`config.mk`:
```
export PLATFORM = ihp-sg13g2
export DESIGN_NAME = rtc_scan_display
export DESIGN_NICKNAME = d
export VERILOG_FILES = /design/src/rtl/rtc_scan_display.sv
export SDC_FILE = /design/constraint.sdc
export NUM_CORES = 1
export LEC_CHECK = 0
export BUFFER_PORTS_ARGS = -buffer_cell sg13g2_buf_4
export CAP_MARGIN = 20
export CORE_MARGIN = 20
export CORE_UTILIZATION = 30
export DETAILED_ROUTE_END_ITERATION = 12
export GPL_TIMING_DRIVEN = 0
export PLACE_DENSITY = 0.44
export RECOVER_POWER = 25
export SETUP_SLACK_MARGIN = 0.4
export SLEW_MARGIN = 20
export SYNTH_ARGS = -nofsm -noshare
export SYNTH_HDL_FRONTEND = slang
export SYNTH_SLANG_ARGS = --single-unit
```
`constraint.sdc`:
```
create_clock -name clk -period 2.1 [get_ports clk]
set_input_delay 0.315 -clock clk [delete_from_list [all_inputs] [get_ports clk]]
set_output_delay 0.315 -clock clk [all_outputs]
set_load 0.02 [all_outputs]
```
`src/rtl/rtc_scan_display.sv`:
```
// Real-time clock (hh:mm:ss) with a multiplexed six-digit seven-segment display.
// Define RTC_TIME_SET_EN to add the set_load / set_hours / set_minutes time-load port.
module rtc_scan_display #(
  parameter int CLK_HZ         = 50000000,
  parameter int SCAN_DIV       = 8192,
  parameter bit SEG_ACTIVE_LOW = 1'b1
) (
  input  logic       clk,
  input  logic       rst,
  input  logic       run_toggle,
  input  logic       clear,
  input  logic       mode_12h,
`ifdef RTC_TIME_SET_EN
  input  logic       set_load,
  input  logic [4:0] set_hours,
  input  logic [5:0] set_minutes,
`endif
  output logic [7:0] seg,
  output logic [5:0] digit_sel,
  output logic       tick_1hz,
  output logic       running
);

  localparam int PW = $clog2(CLK_HZ);
  localparam int SW = $clog2(SCAN_DIV);
  localparam logic [PW-1:0] PRESC_MAX  = PW'(CLK_HZ - 1);
  localparam logic [PW-1:0] PRESC_HALF = PW'(CLK_HZ / 2);
  localparam logic [SW-1:0] SCAN_MAX   = SW'(SCAN_DIV - 1);

  logic [PW-1:0] presc;
  logic [5:0]    sec, min;
  logic [4:0]    hr;
  logic [SW-1:0] scan;
  logic [2:0]    dig;
  logic [4:0]    hr_disp;
  logic [3:0]    digit;
  logic          blank, dp, colon;
  logic [7:0]    seg_raw;

  function automatic logic [6:0] glyph(input logic [3:0] d);
    case (d)
      4'd0:    glyph = 7'h3F;
      4'd1:    glyph = 7'h06;
      4'd2:    glyph = 7'h5B;
      4'd3:    glyph = 7'h4F;
      4'd4:    glyph = 7'h66;
      4'd5:    glyph = 7'h6D;
      4'd6:    glyph = 7'h7D;
      4'd7:    glyph = 7'h07;
      4'd8:    glyph = 7'h7F;
      4'd9:    glyph = 7'h6F;
      default: glyph = 7'h00;
    endcase
  endfunction

  function automatic logic [7:0] pol_seg(input logic [7:0] s);
    return SEG_ACTIVE_LOW ? ~s : s;
  endfunction

  function automatic logic [5:0] pol_sel(input logic [5:0] s);
    return SEG_ACTIVE_LOW ? ~s : s;
  endfunction

`ifdef RTC_TIME_SET_EN
  logic set_ok;
  assign set_ok = set_load && (set_hours <= 5'd23) && (set_minutes <= 6'd59);
`endif

  // Timekeeping stage: prescaler, h:m:s counters, run state, tick pulse
  always_ff @(posedge clk or negedge rst) begin
    if (!rst) begin
      presc    <= '0;
      sec      <= '0;
      min      <= '0;
      hr       <= '0;
      running  <= 1'b0;
      tick_1hz <= 1'b0;
    end else begin
      tick_1hz <= 1'b0;
      if (run_toggle) running <= ~running;
      if (clear) begin
        presc <= '0;
        sec   <= '0;
        min   <= '0;
        hr    <= '0;
      end
`ifdef RTC_TIME_SET_EN
      else if (set_ok) begin
        presc <= '0;
        sec   <= '0;
        min   <= set_minutes;
        hr    <= set_hours;
      end
`endif
      else if (running) begin
        if (presc == PRESC_MAX) begin
          presc    <= '0;
          tick_1hz <= 1'b1;
          if (sec == 6'd59) begin
            sec <= '0;
            if (min == 6'd59) begin
              min <= '0;
              hr  <= (hr == 5'd23) ? 5'd0 : hr + 5'd1;
            end else begin
              min <= min + 6'd1;
            end
          end else begin
            sec <= sec + 6'd1;
          end
        end else begin
          presc <= presc + PW'(1);
        end
      end
    end
  end

  // Colon stays lit whenever the clock is stopped so a frozen display is obvious
  assign colon = !running || (presc < PRESC_HALF);

  always_comb begin
    hr_disp = hr;
    if (mode_12h) begin
      if (hr == 5'd0)       hr_disp = 5'd12;
      else if (hr > 5'd12)  hr_disp = hr - 5'd12;
    end
    digit = '0;
    blank = 1'b0;
    dp    = 1'b0;
    case (dig)
      3'd0: begin digit = 4'(sec % 6'd10); dp = mode_12h && (hr >= 5'd12); end
      3'd1: digit = 4'(sec / 6'd10);
      3'd2: begin digit = 4'(min % 6'd10); dp = colon; end
      3'd3: digit = 4'(min / 6'd10);
      3'd4: begin digit = 4'(hr_disp % 5'd10); dp = colon; end
      3'd5: begin digit = 4'(hr_disp / 5'd10); blank = mode_12h && (hr_disp < 5'd10); end
      default: blank = 1'b1;
    endcase
    seg_raw = {dp, blank ? 7'h00 : glyph(digit)};
  end

  // Scan stage: digit index and registered outputs share one edge so segments never lag the select
  always_ff @(posedge clk or negedge rst) begin
    if (!rst) begin
      scan      <= '0;
      dig       <= '0;
      seg       <= pol_seg(8'h00);
      digit_sel <= pol_sel(6'h00);
    end else begin
      if (scan == SCAN_MAX) begin
        scan <= '0;
        dig  <= (dig == 3'd5) ? 3'd0 : dig + 3'd1;
      end else begin
        scan <= scan + SW'(1);
      end
      seg       <= pol_seg(seg_raw);
      digit_sel <= pol_sel(6'b000001 << dig);
    end
  end

endmodule

```
==> reports/qor.csv, run 1 <==
stage;metric;value;unit
outcome;status;complete, but fails checks;
outcome;violations;max-fanout violations;
min_path;min_from;run_toggle;
detailed_routing;wl_metal3;7220;um
synth;yosysTopAreaCell;dfrbpq_1;
synth;synth_top_area_share;44.4;%
placed_design;hpwl;12000;um
layout;finalNetCount;656;
detailed_routing;drtPass1Iterations;4;
detailed_routing;ant_nets;0;
power_and_ir_drop;pwr_density_cell;367;mW/mm^2
worst_setup_path;crit_arrival;2150;ps
clock_tree;cts-root-buf;buf_8;
placed_design;dpl_worst_slack;-330;ps
power_and_ir_drop;switchingPower;641;uW
clock_tree;clk_pin_slew_worst_paths;30;ps
synth;netlist_instances;530;
clock_tree;numCtsBuffers;17;
min_path;hp-class;primary input to flop;
global_routing;grt_max_degree;17;
floorplan;initial_core_util;30.8;%
clock_tree;clockBufferDepth;2;
synth;yosysMostFrequentCell;dfrbpq_1;
floorplan;die_x;206;um
timing;setup_viol;0;
synth;synth_area;0.00828;mm^2
detailed_routing;finalWirelength;16600;um
synth;synth_nets;535;
min_path;hold_end;running;
floorplan;dieArea;0.0425;mm^2
timing;finalHoldViolCount;0;
detailed_routing;highest_layer;Metal5;
detailed_routing;viasPerCell;6.18;
detailed_routing;metal4WireLength;464;um
synth;synthTopCellsByCount;dfrbpq_1, nor2_1, nand2_1;
global_routing;overflow;0;
worst_setup_path;cp_max_fo;8;
synth;yosysWarningCount;1;
timing;period_share;95.6;%
global_routing;grt_pass1_vias;3921;
floorplan;io_pins;21;
synth;seq_area_frac_synth;44.4;%
power_and_ir_drop;seqPwrFrac;51.2;%
worst_setup_path;worstPathRequired;2240;ps
placed_design;gp_congestion;0.474;
worst_setup_path;regToRegSetupSlack;90;ps
global_routing;antenna_found_initial;0;
power_and_ir_drop;combPwrFrac;6.0;%
power_and_ir_drop;leakagePower;1100;nW
global_routing;track_usage;5.34;%
global_routing;grt_pass1_wl;25500;um
clock_tree;cts_max_level;4;
job;maxCapViolations;0;
synth;ys.flop_type;dfrbpq_1;
timing;max_slew_margin;85.0;%
clock_tree;clock_sinks;75;
timing;fin_skew;13.8;ps
detailed_routing;wl_metal2;8880;um
layout;diodes;0;
detailed_routing;first_iter_violations;236;
worst_setup_path;r2r-end;seg[3];
synth;syn-mean-instance-area;15.6;um^2
synth;synthTopCellsByArea;dfrbpq_1, nor2_1, buf_8, xnor2_1, o21ai_1;
floorplan;tap_cells;0;
power_and_ir_drop;pwr-share-clk;42.8;%
power_and_ir_drop;power;3.85;mW
clock_tree;cts_tree;done;
worst_setup_path;cp-start-kind;flop;
timing;rsz0062_at_grt;yes;
timing;slew_violations;0;
clock_tree;hold_buffers;0;
detailed_routing;route.detailed.drc;0;
floorplan;row_count;43;
layout;finish.utilization;38.9;%
min_path;min_path_cells;2;
timing;period_minus_slack;2010;ps
power_and_ir_drop;peakVddDrop;7.88;mV
power_and_ir_drop;swShare;16.7;%
worst_setup_path;reg2reg_depth;16;
timing;setup_ws;92.8;ps
clock_tree;clock_latency;300;ps
synth;yosys.cell_types.count;35;
worst_setup_path;crit_start;dig[1];
timing;fanout_violations;1;
worst_setup_path;r2r-start;dig[1];
worst_setup_path;crit_path_end_kind;flop;
floorplan;coreArea;0.0269;mm^2
placed_design;io_buffers;20;
power_and_ir_drop;power.internal;3.20;mW
detailed_routing;wire_per_inst;25.3;um
layout;drive_gt1_share;20.3;%
floorplan;die_h;206;um
synth;synth-seq-cells;75;
layout;nFillCells;1713;
detailed_routing;route.vias.total;4041;
layout;area_growth;26.5;%
timing;worst_pin_slew;376;ps
worst_setup_path;path_class;flop to flop;
timing;max_freq;498;MHz
-- placed cells by master (no fill, tap or decap), types with 7 or more instances in the layout --
cell type / n
a21o_1: 12
a21oi_1: 22
a221oi_1: 8
a22oi_1: 15
and2_1: 18
and3_1: 7
buf_1: 67
buf_16: 21
buf_2: 11
buf_4: 32
buf_8: 24
dfrbpq_1: 70
inv_1: 42
nand2_1: 39
nand2b_1: 12
nand3_1: 20
nand4_1: 7
nor2_1: 49
nor2_2: 10
nor2b_1: 11
nor3_1: 15
nor3_2: 9
o21ai_1: 36
or2_1: 8
xnor2_1: 25
xor2_1: 20
-- repair_timing --
item / 4_1_cts / 5_1_grt
resized for setup: 61 / 28
hold endpoints to repair: 0 / 0
gates cloned: 0 / 0
pin swaps: 24 / 23
setup buffers: 25 / 23
setup endpoints to repair: 20 / 21
-- power by group through the flow --
stage	combinational, mW	sequential (mW)	clock, mW
floorplan	0.127	1.99	0
global route	0.252	1.97	1.74
global placement	0.199	1.98	0
CTS	0.231	1.97	1.68
detailed placement	0.216	1.98	0
finish	0.230	1.97	1.65
-- sequential cells by signal, summed over array words and instances (netlist names) --
register,cells
hr,5
tick_1hz,1
seg,8
scan,13
min,6
dig,3
running,1
sec,6
presc,26
digit_sel,6
-- per-layer routing --
metal	vias to the layer above	GRT usage, %
Metal5	-	0
Metal4	4	0.0634
Metal3	100	8.49
Metal2	1848	13.3
Metal1	2089	-
-- cell type report --
| cell class | count | area, um^2 | area share (%) |
|---|---|---|---|
| Multi-Input combinational cell | 378 | 3960 | 37.8 |
| Clock buffer | 17 | 749 | 7.16 |
| Sequential cell | 75 | 3680 | 35.2 |
| Clock inverter | 5 | 27.2 | 0.260 |
| Inverter | 40 | 223 | 2.13 |
| Buffer | 37 | 675 | 6.44 |
| Timing Repair Buffer | 102 | 1160 | 11.1 |
-- through the flow --
stage / cell area [um^2] / hold slack [ps] / instances / setup TNS (ps)
2_1_floorplan: 8280 / 259 / 530 / 0
4_1_cts: 10200 / 128 / 631 / 0
5_1_grt: 10500 / 124 / 654 / -17.8
3_5_place_dp: 8820 / 275 / 584 / -1300
3_3_place_gp: 8570 / 268 / 550 / 0
6_report: 10500 / 148 / 654 / 0
-- how the worst max path moves through the flow --
stage | endpoint | slack, ps
after floorplan | seg[3] | 370
after global placement | seg[3] | 20
after detailed placement | seg[3] | -330
after CTS | seg[3] | 170
after global routing | seg[3] | -20
final | seg[3] | 90
-- cells by family (layout without fill, tap and decap cells) --
group                  Yosys count  in the layout  synth area share (%)
AND/OR/NAND/NOR                230            230                  24.3
buffers and inverters           77            201                  9.82
multiplexers                     5              5                  1.34
AO/OA/AOI/OAI                   98             98                  12.3
XOR/XNOR                        45             45                  7.89
flip-flops                      75             75                  44.4
-- critical path: stages, from the launching register on --
cell and delay, ps:
dfrbpq_1 190, buf_8 80, buf_8 80, buf_4 90, buf_8 80, nor3_2 40
a221oi_1 140, buf_2 130, nand3_1 170, buf_1 120, nor3_2 100, nor4_2 50
a221oi_1 160, buf_4 140, nor2b_2 110, nor2_1 40, a221oi_1 140
Power figures use the tool's default switching activity.
==> inputs of run 2 (changes only) <==
PLACE_DENSITY = 0.47   (was 0.44)
SKIP_CTS_REPAIR_TIMING = 1   (was not set)
==> reports/qor.csv, run 2 (same netlist as run 1, synthesis figures left out) <==
stage;metric;value;unit;change
floorplan;coreArea;0.0269;mm^2;unchanged
global_routing;grt_pass1_vias;3821;;-2.6%
detailed_routing;first_iter_violations;262;;+11%
layout;finalNetCount;653;;-0.46%
worst_setup_path;cp-start-kind;flop;;
worst_setup_path;crit_path_end_kind;flop;;
power_and_ir_drop;leakagePower;1100;nW;+0.45%
floorplan;die_x;206;um;unchanged
layout;drive_gt1_share;20.6;%;+0.25 points
detailed_routing;route.vias.total;4013;;-0.69%
timing;fanout_violations;1;;unchanged
floorplan;io_pins;21;;unchanged
floorplan;row_count;43;;unchanged
timing;period_minus_slack;1980;ps;-28.0 ps
clock_tree;clock_latency;300;ps;about the same
floorplan;initial_core_util;30.8;%;unchanged
outcome;violations;max-fanout violations;;
worst_setup_path;cp_max_fo;8;;unchanged
layout;nFillCells;1686;;-1.6%
global_routing;track_usage;5.10;%;-0.23 points
detailed_routing;viasPerCell;6.16;;-0.24%
layout;largest_registers;presc x26, scan x13, seg x8;;
job;maxCapViolations;0;;unchanged
layout;largest_register_ffs;26;;unchanged
clock_tree;clockBufferDepth;2;;unchanged
detailed_routing;route.detailed.drc;0;;unchanged
detailed_routing;ant_nets;0;;unchanged
layout;final_common_cell;dfrbpq_1;;
layout;finish.utilization;39.1;%;+0.15 points
detailed_routing;wire_per_inst;24.9;um;-1.7%
timing;finalHoldViolCount;0;;unchanged
detailed_routing;drtPass1Iterations;4;;unchanged
global_routing;grt_max_degree;17;;unchanged
placed_design;hpwl;11800;um;-1.2%
worst_setup_path;reg2reg_depth;16;;unchanged
clock_tree;cts_max_level;4;;unchanged
clock_tree;numCtsBuffers;17;;unchanged
outcome;status;complete, but fails checks;;
clock_tree;cts_tree;done;;
timing;setup_viol;0;;unchanged
timing;fin_skew;4.09;ps;-9.71 ps
timing;max_freq;505;MHz;+1.4%
min_path;min_path_cells;2;;unchanged
detailed_routing;finalWirelength;16200;um;-2.2%
global_routing;grt_pass1_wl;24700;um;-3.0%
global_routing;overflow;0;;unchanged
worst_setup_path;crit_arrival;2140;ps;about the same
power_and_ir_drop;peakVddDrop;4.17;mV;-47%
clock_tree;cts-root-buf;buf_8;;
floorplan;die_h;206;um;unchanged
timing;worst_pin_slew;339;ps;-36.6 ps
layout;diodes;0;;unchanged
worst_setup_path;worstPathRequired;2260;ps;+20 ps
layout;most-common-layout-cells;dfrbpq_1, buf_1, nor2_1;;
worst_setup_path;path_class;flop to flop;;
power_and_ir_drop;pwr_density_cell;365;mW/mm^2;-0.61%
timing;period_share;94.3;%;-1.3 points
timing;max_slew_margin;86.5;%;+1.5 points
layout;stdcell_count;651;;-0.46%
floorplan;dieArea;0.0425;mm^2;unchanged
min_path;hp-class;primary input to flop;;
clock_tree;clock_sinks;75;;unchanged
timing;slew_violations;0;;unchanged
clock_tree;clk_pin_slew_worst_paths;30;ps;about the same
layout;largest-register;presc;;
layout;area_growth;26.9;%;
placed_design;dp.cells;582;;-0.34%
global_routing;antenna_found_initial;0;;unchanged
floorplan;tap_cells;0;;unchanged
timing;rsz0062_at_grt;yes;;
placed_design;gp_congestion;0.466;;-1.7%
placed_design;io_buffers;20;;unchanged
==> run 2: cell count changes in the layout (fill, tap and decap cells not counted) <==
cell,before,now
buf_8,24,29
buf_2,11,7
buf_4,32,29
dfrbpq_1,70,69
dfrbpq_2,5,6
dlygate4sd2_1,1,0
nor2b_1,11,10
nor2b_2,3,4
nor4_1,3,2
nor4_2,3,4
==> run 2: critical path, cell delays in order, from the launching register on <==
cell	delay, ps
dfrbpq_2	190
buf_8	80
buf_16	70
buf_16	70
buf_16	70
and2_1	70
a21o_1	110
a22oi_1	160
buf_8	120
buf_4	110
and3_1	130
nor4_2	40
a221oi_1	160
buf_4	140
nor2b_2	130
nor2_2	40
a221oi_1	130
==> run 2: layout make-up <==
cell class	count	area, um^2	share of cell area (%)
Buffer	37	724	6.89
Clock buffer	17	749	7.13
Clock inverter	5	27.2	0.259
Inverter	40	223	2.12
Multi-Input combinational cell	378	3970	37.8
Sequential cell	75	3690	35.1
Timing Repair Buffer	99	1130	10.8
==> run 2: routing by layer <==
| metal | GRT usage, % | vias up | wire [um] |
|---|---|---|---|
| Metal1 | - | 2081 | - |
| Metal2 | 13.1 | 1789 | 8800 |
| Metal3 | 7.84 | 136 | 6700 |
| Metal4 | 0.0634 | 7 | 682 |
| Metal5 | 0 | - | 38 |
==> run 2: worst paths after layout <==
kind | startpoint | end | slack [ps]
min reg2reg | scan[2] | scan[2] | 280
max | dig[2] | seg[3] | 120
max in group asynchronous | rst | hr[2] | 970
max reg2reg | dig[2] | seg[3] | 120
min | run_toggle | running | 150
min in group asynchronous | rst | scan[9] | 420
==> run 2: where the power goes <==
part | internal [mW] | total, mW | switching (mW)
registers | 1.95 | 1.97 | 0.0173
logic | 0.114 | 0.237 | 0.123
clock network | 1.15 | 1.63 | 0.482
==> run 2: per-stage QoR <==
stage | setup TNS, ps | worst slack [ps] | area [um^2] | hold WS (ps) | power [mW]
4_1_cts | -1630 | -348 | 9580 | 142 | 3.85
2_1_floorplan | 0 | 372 | 8280 | 259 | 2.11
5_1_grt | 0 | 3.86 | 10500 | 134 | 3.96
3_5_place_dp | -1520 | -333 | 8800 | 273 | 2.19
3_3_place_gp | 0 | 29.1 | 8570 | 270 | 2.18
6_report | 0 | 121 | 10500 | 154 | 3.84
==> inputs of run 3 (changes only) <==
CTS_BUF_LIST = sg13g2_buf_8   (was not set)
==> reports/qor.csv, run 3 (same netlist as run 1, synthesis figures left out) <==
stage;metric;value;unit;change
outcome;status;complete, but fails checks;;
outcome;violations;max-fanout violations;;
placed_design;hpwl;11800;um;unchanged
placed_design;io_buffers;20;;unchanged
layout;finalNetCount;653;;unchanged
global_routing;grt_max_degree;17;;unchanged
worst_setup_path;cp_max_fo;8;;unchanged
clock_tree;cts-root-buf;buf_8;;
timing;fin_skew;3.39;ps;-0.698 ps
timing;period_minus_slack;2000;ps;+23.2 ps
layout;largest-register;presc;;
power_and_ir_drop;peakVddDrop;3.08;mV;-26%
layout;finish.utilization;37.8;%;-1.3 points
global_routing;overflow;0;;unchanged
clock_tree;cts_max_level;4;;unchanged
clock_tree;clock_sinks;75;;unchanged
timing;max_slew_margin;86.1;%;-0.41 points
worst_setup_path;reg2reg_depth;15;;-1
worst_setup_path;cp_cell_sequence;buf_4 > buf_8 > buf_1 > and2_1 > a22oi_1 > a221oi_1 > buf_2 > nand3_1 > buf_4 > nor3_2 > nor4_2 > a221oi_1 > buf_4 > nor2b_2 > nor2_2 > a221oi_1;;
floorplan;tap_cells;0;;unchanged
clock_tree;numCtsBuffers;17;;unchanged
detailed_routing;route.vias.total;3997;;-0.40%
worst_setup_path;cpMaxStageDelayCell;a221oi_1;;
layout;area_growth;22.8;%;
detailed_routing;finalWirelength;16200;um;-0.32%
worst_setup_path;worstPathRequired;2190;ps;-70 ps
layout;largest_register_ffs;26;;unchanged
layout;multiInputGateArea;0.00398;mm^2;+0.18%
floorplan;io_pins;21;;unchanged
placed_design;gp_congestion;0.466;;unchanged
layout;largest_registers;presc x26, scan x13, seg x8;;
floorplan;row_count;43;;unchanged
detailed_routing;first_iter_violations;255;;-2.7%
detailed_routing;ant_nets;0;;unchanged
placed_design;dpl_worst_slack;-333;ps;unchanged
clock_tree;clk_pin_slew_worst_paths;30;ps;about the same
floorplan;dieArea;0.0425;mm^2;unchanged
worst_setup_path;crit_arrival;2090;ps;-50 ps
timing;setup_ws;97.6;ps;-23.2 ps
timing;finalHoldViolCount;0;;unchanged
clock_tree;clockBufferDepth;2;;unchanged
timing;period_share;95.4;%;+1.1 points
job;maxCapViolations;0;;unchanged
min_path;hp-class;primary input to flop;;
layout;nFillCells;1707;;+1.2%
timing;max_freq;499;MHz;-1.2%
layout;diodes;0;;unchanged
detailed_routing;route.detailed.drc;0;;unchanged
layout;final_common_cell;dfrbpq_1;;
worst_setup_path;cp.depth;16;;unchanged
global_routing;antenna_found_initial;0;;unchanged
clock_tree;cts_tree;done;;
layout;regArea;0.00368;mm^2;about the same
worst_setup_path;cp-start-kind;primary input;;
layout;drive_gt1_share;20.6;%;unchanged
timing;setup_viol;0;;unchanged
power_and_ir_drop;leakagePower;1110;nW;+0.90%
worst_setup_path;slowest_delay;160;ps;-30 ps
power_and_ir_drop;pwr_density_cell;314;mW/mm^2;-14%
detailed_routing;wire_per_inst;24.8;um;-0.32%
timing;rsz0062_at_grt;yes;;
detailed_routing;drtPass1Iterations;4;;unchanged
detailed_routing;viasPerCell;6.14;;-0.40%
detailed_routing;metal4WireLength;772;um;+13%
global_routing;track_usage;5.10;%;unchanged
worst_setup_path;path_class;primary input to flop;;
worst_setup_path;crit_path_end_kind;flop;;
detailed_routing;wl_metal3;6820;um;+1.8%
floorplan;initial_core_util;30.8;%;unchanged
timing;worst_pin_slew;349;ps;+10.3 ps
floorplan;die_x;206;um;unchanged
global_routing;grt_pass1_vias;3841;;+0.52%
timing;fanout_violations;1;;unchanged
timing;slew_violations;0;;unchanged
worst_setup_path;crit_family;buffers and inverters;;
layout;most-common-layout-cells;dfrbpq_1, buf_1, nor2_1;;
floorplan;die_h;206;um;unchanged
detailed_routing;wl_metal2;8570;um;-2.6%
floorplan;coreArea;0.0269;mm^2;unchanged
global_routing;grt_pass1_wl;24700;um;unchanged
clock_tree;clock_latency;230;ps;-70 ps
worst_setup_path;path_buf_inv;6;;-1
min_path;min_path_cells;2;;unchanged
run 3: changes by cell type in the layout (fill, tap and decap cells not counted):
| cell | previous run | this run |
|---|---|---|
| nor3_1 | 15 | 14 |
| buf_16 | 21 | 5 |
| dfrbpq_2 | 6 | 4 |
| dfrbpq_1 | 69 | 71 |
| nor3_2 | 9 | 10 |
| and3_2 | 1 | 2 |
| and3_1 | 7 | 6 |
| buf_8 | 29 | 45 |
run 3: through the flow:
step,power [mW],area (um^2),std cells,hold WS [ps],setup TNS [ps]
CTS,3.19,9230,604,200,-1660
global route,3.31,10200,651,191,-0.409
global placement,2.18,8570,550,270,0
floorplan,2.11,8280,530,259,0
detailed placement,2.19,8800,582,273,-1520
finish,3.19,10200,651,221,0
run 3: layer usage:
layer	share of wire, %	track usage, %
Metal5	0	0
Metal2	53	12.8
Metal3	42	7.98
Metal4	4.8	0.222
run 3: layout make-up:
type	instances	share of cell area (%)
multi-input combinational	378	39.1
sequential	75	36.2
timing repair buffer	99	11.2
buffer	37	7.12
clock buffer	17	3.94
inverter	40	2.19
clock inverter	5	0.268
run 3: power breakdown:
group | switching [mW] | internal, mW
Sequential | 0.0172 | 1.95
Combinational | 0.124 | 0.114
Clock | 0.390 | 0.595
run 3: worst paths after layout:
path	slack, ps	start	end
worst max-delay path	100	mode_12h	seg[3]
min in group asynchronous	480	rst	scan[12]
max in group asynchronous	910	rst	digit_sel[3]
worst min register to register	280	scan[11]	scan[11]
worst min-delay path	220	run_toggle	running
worst max register to register	120	dig[1]	seg[3]
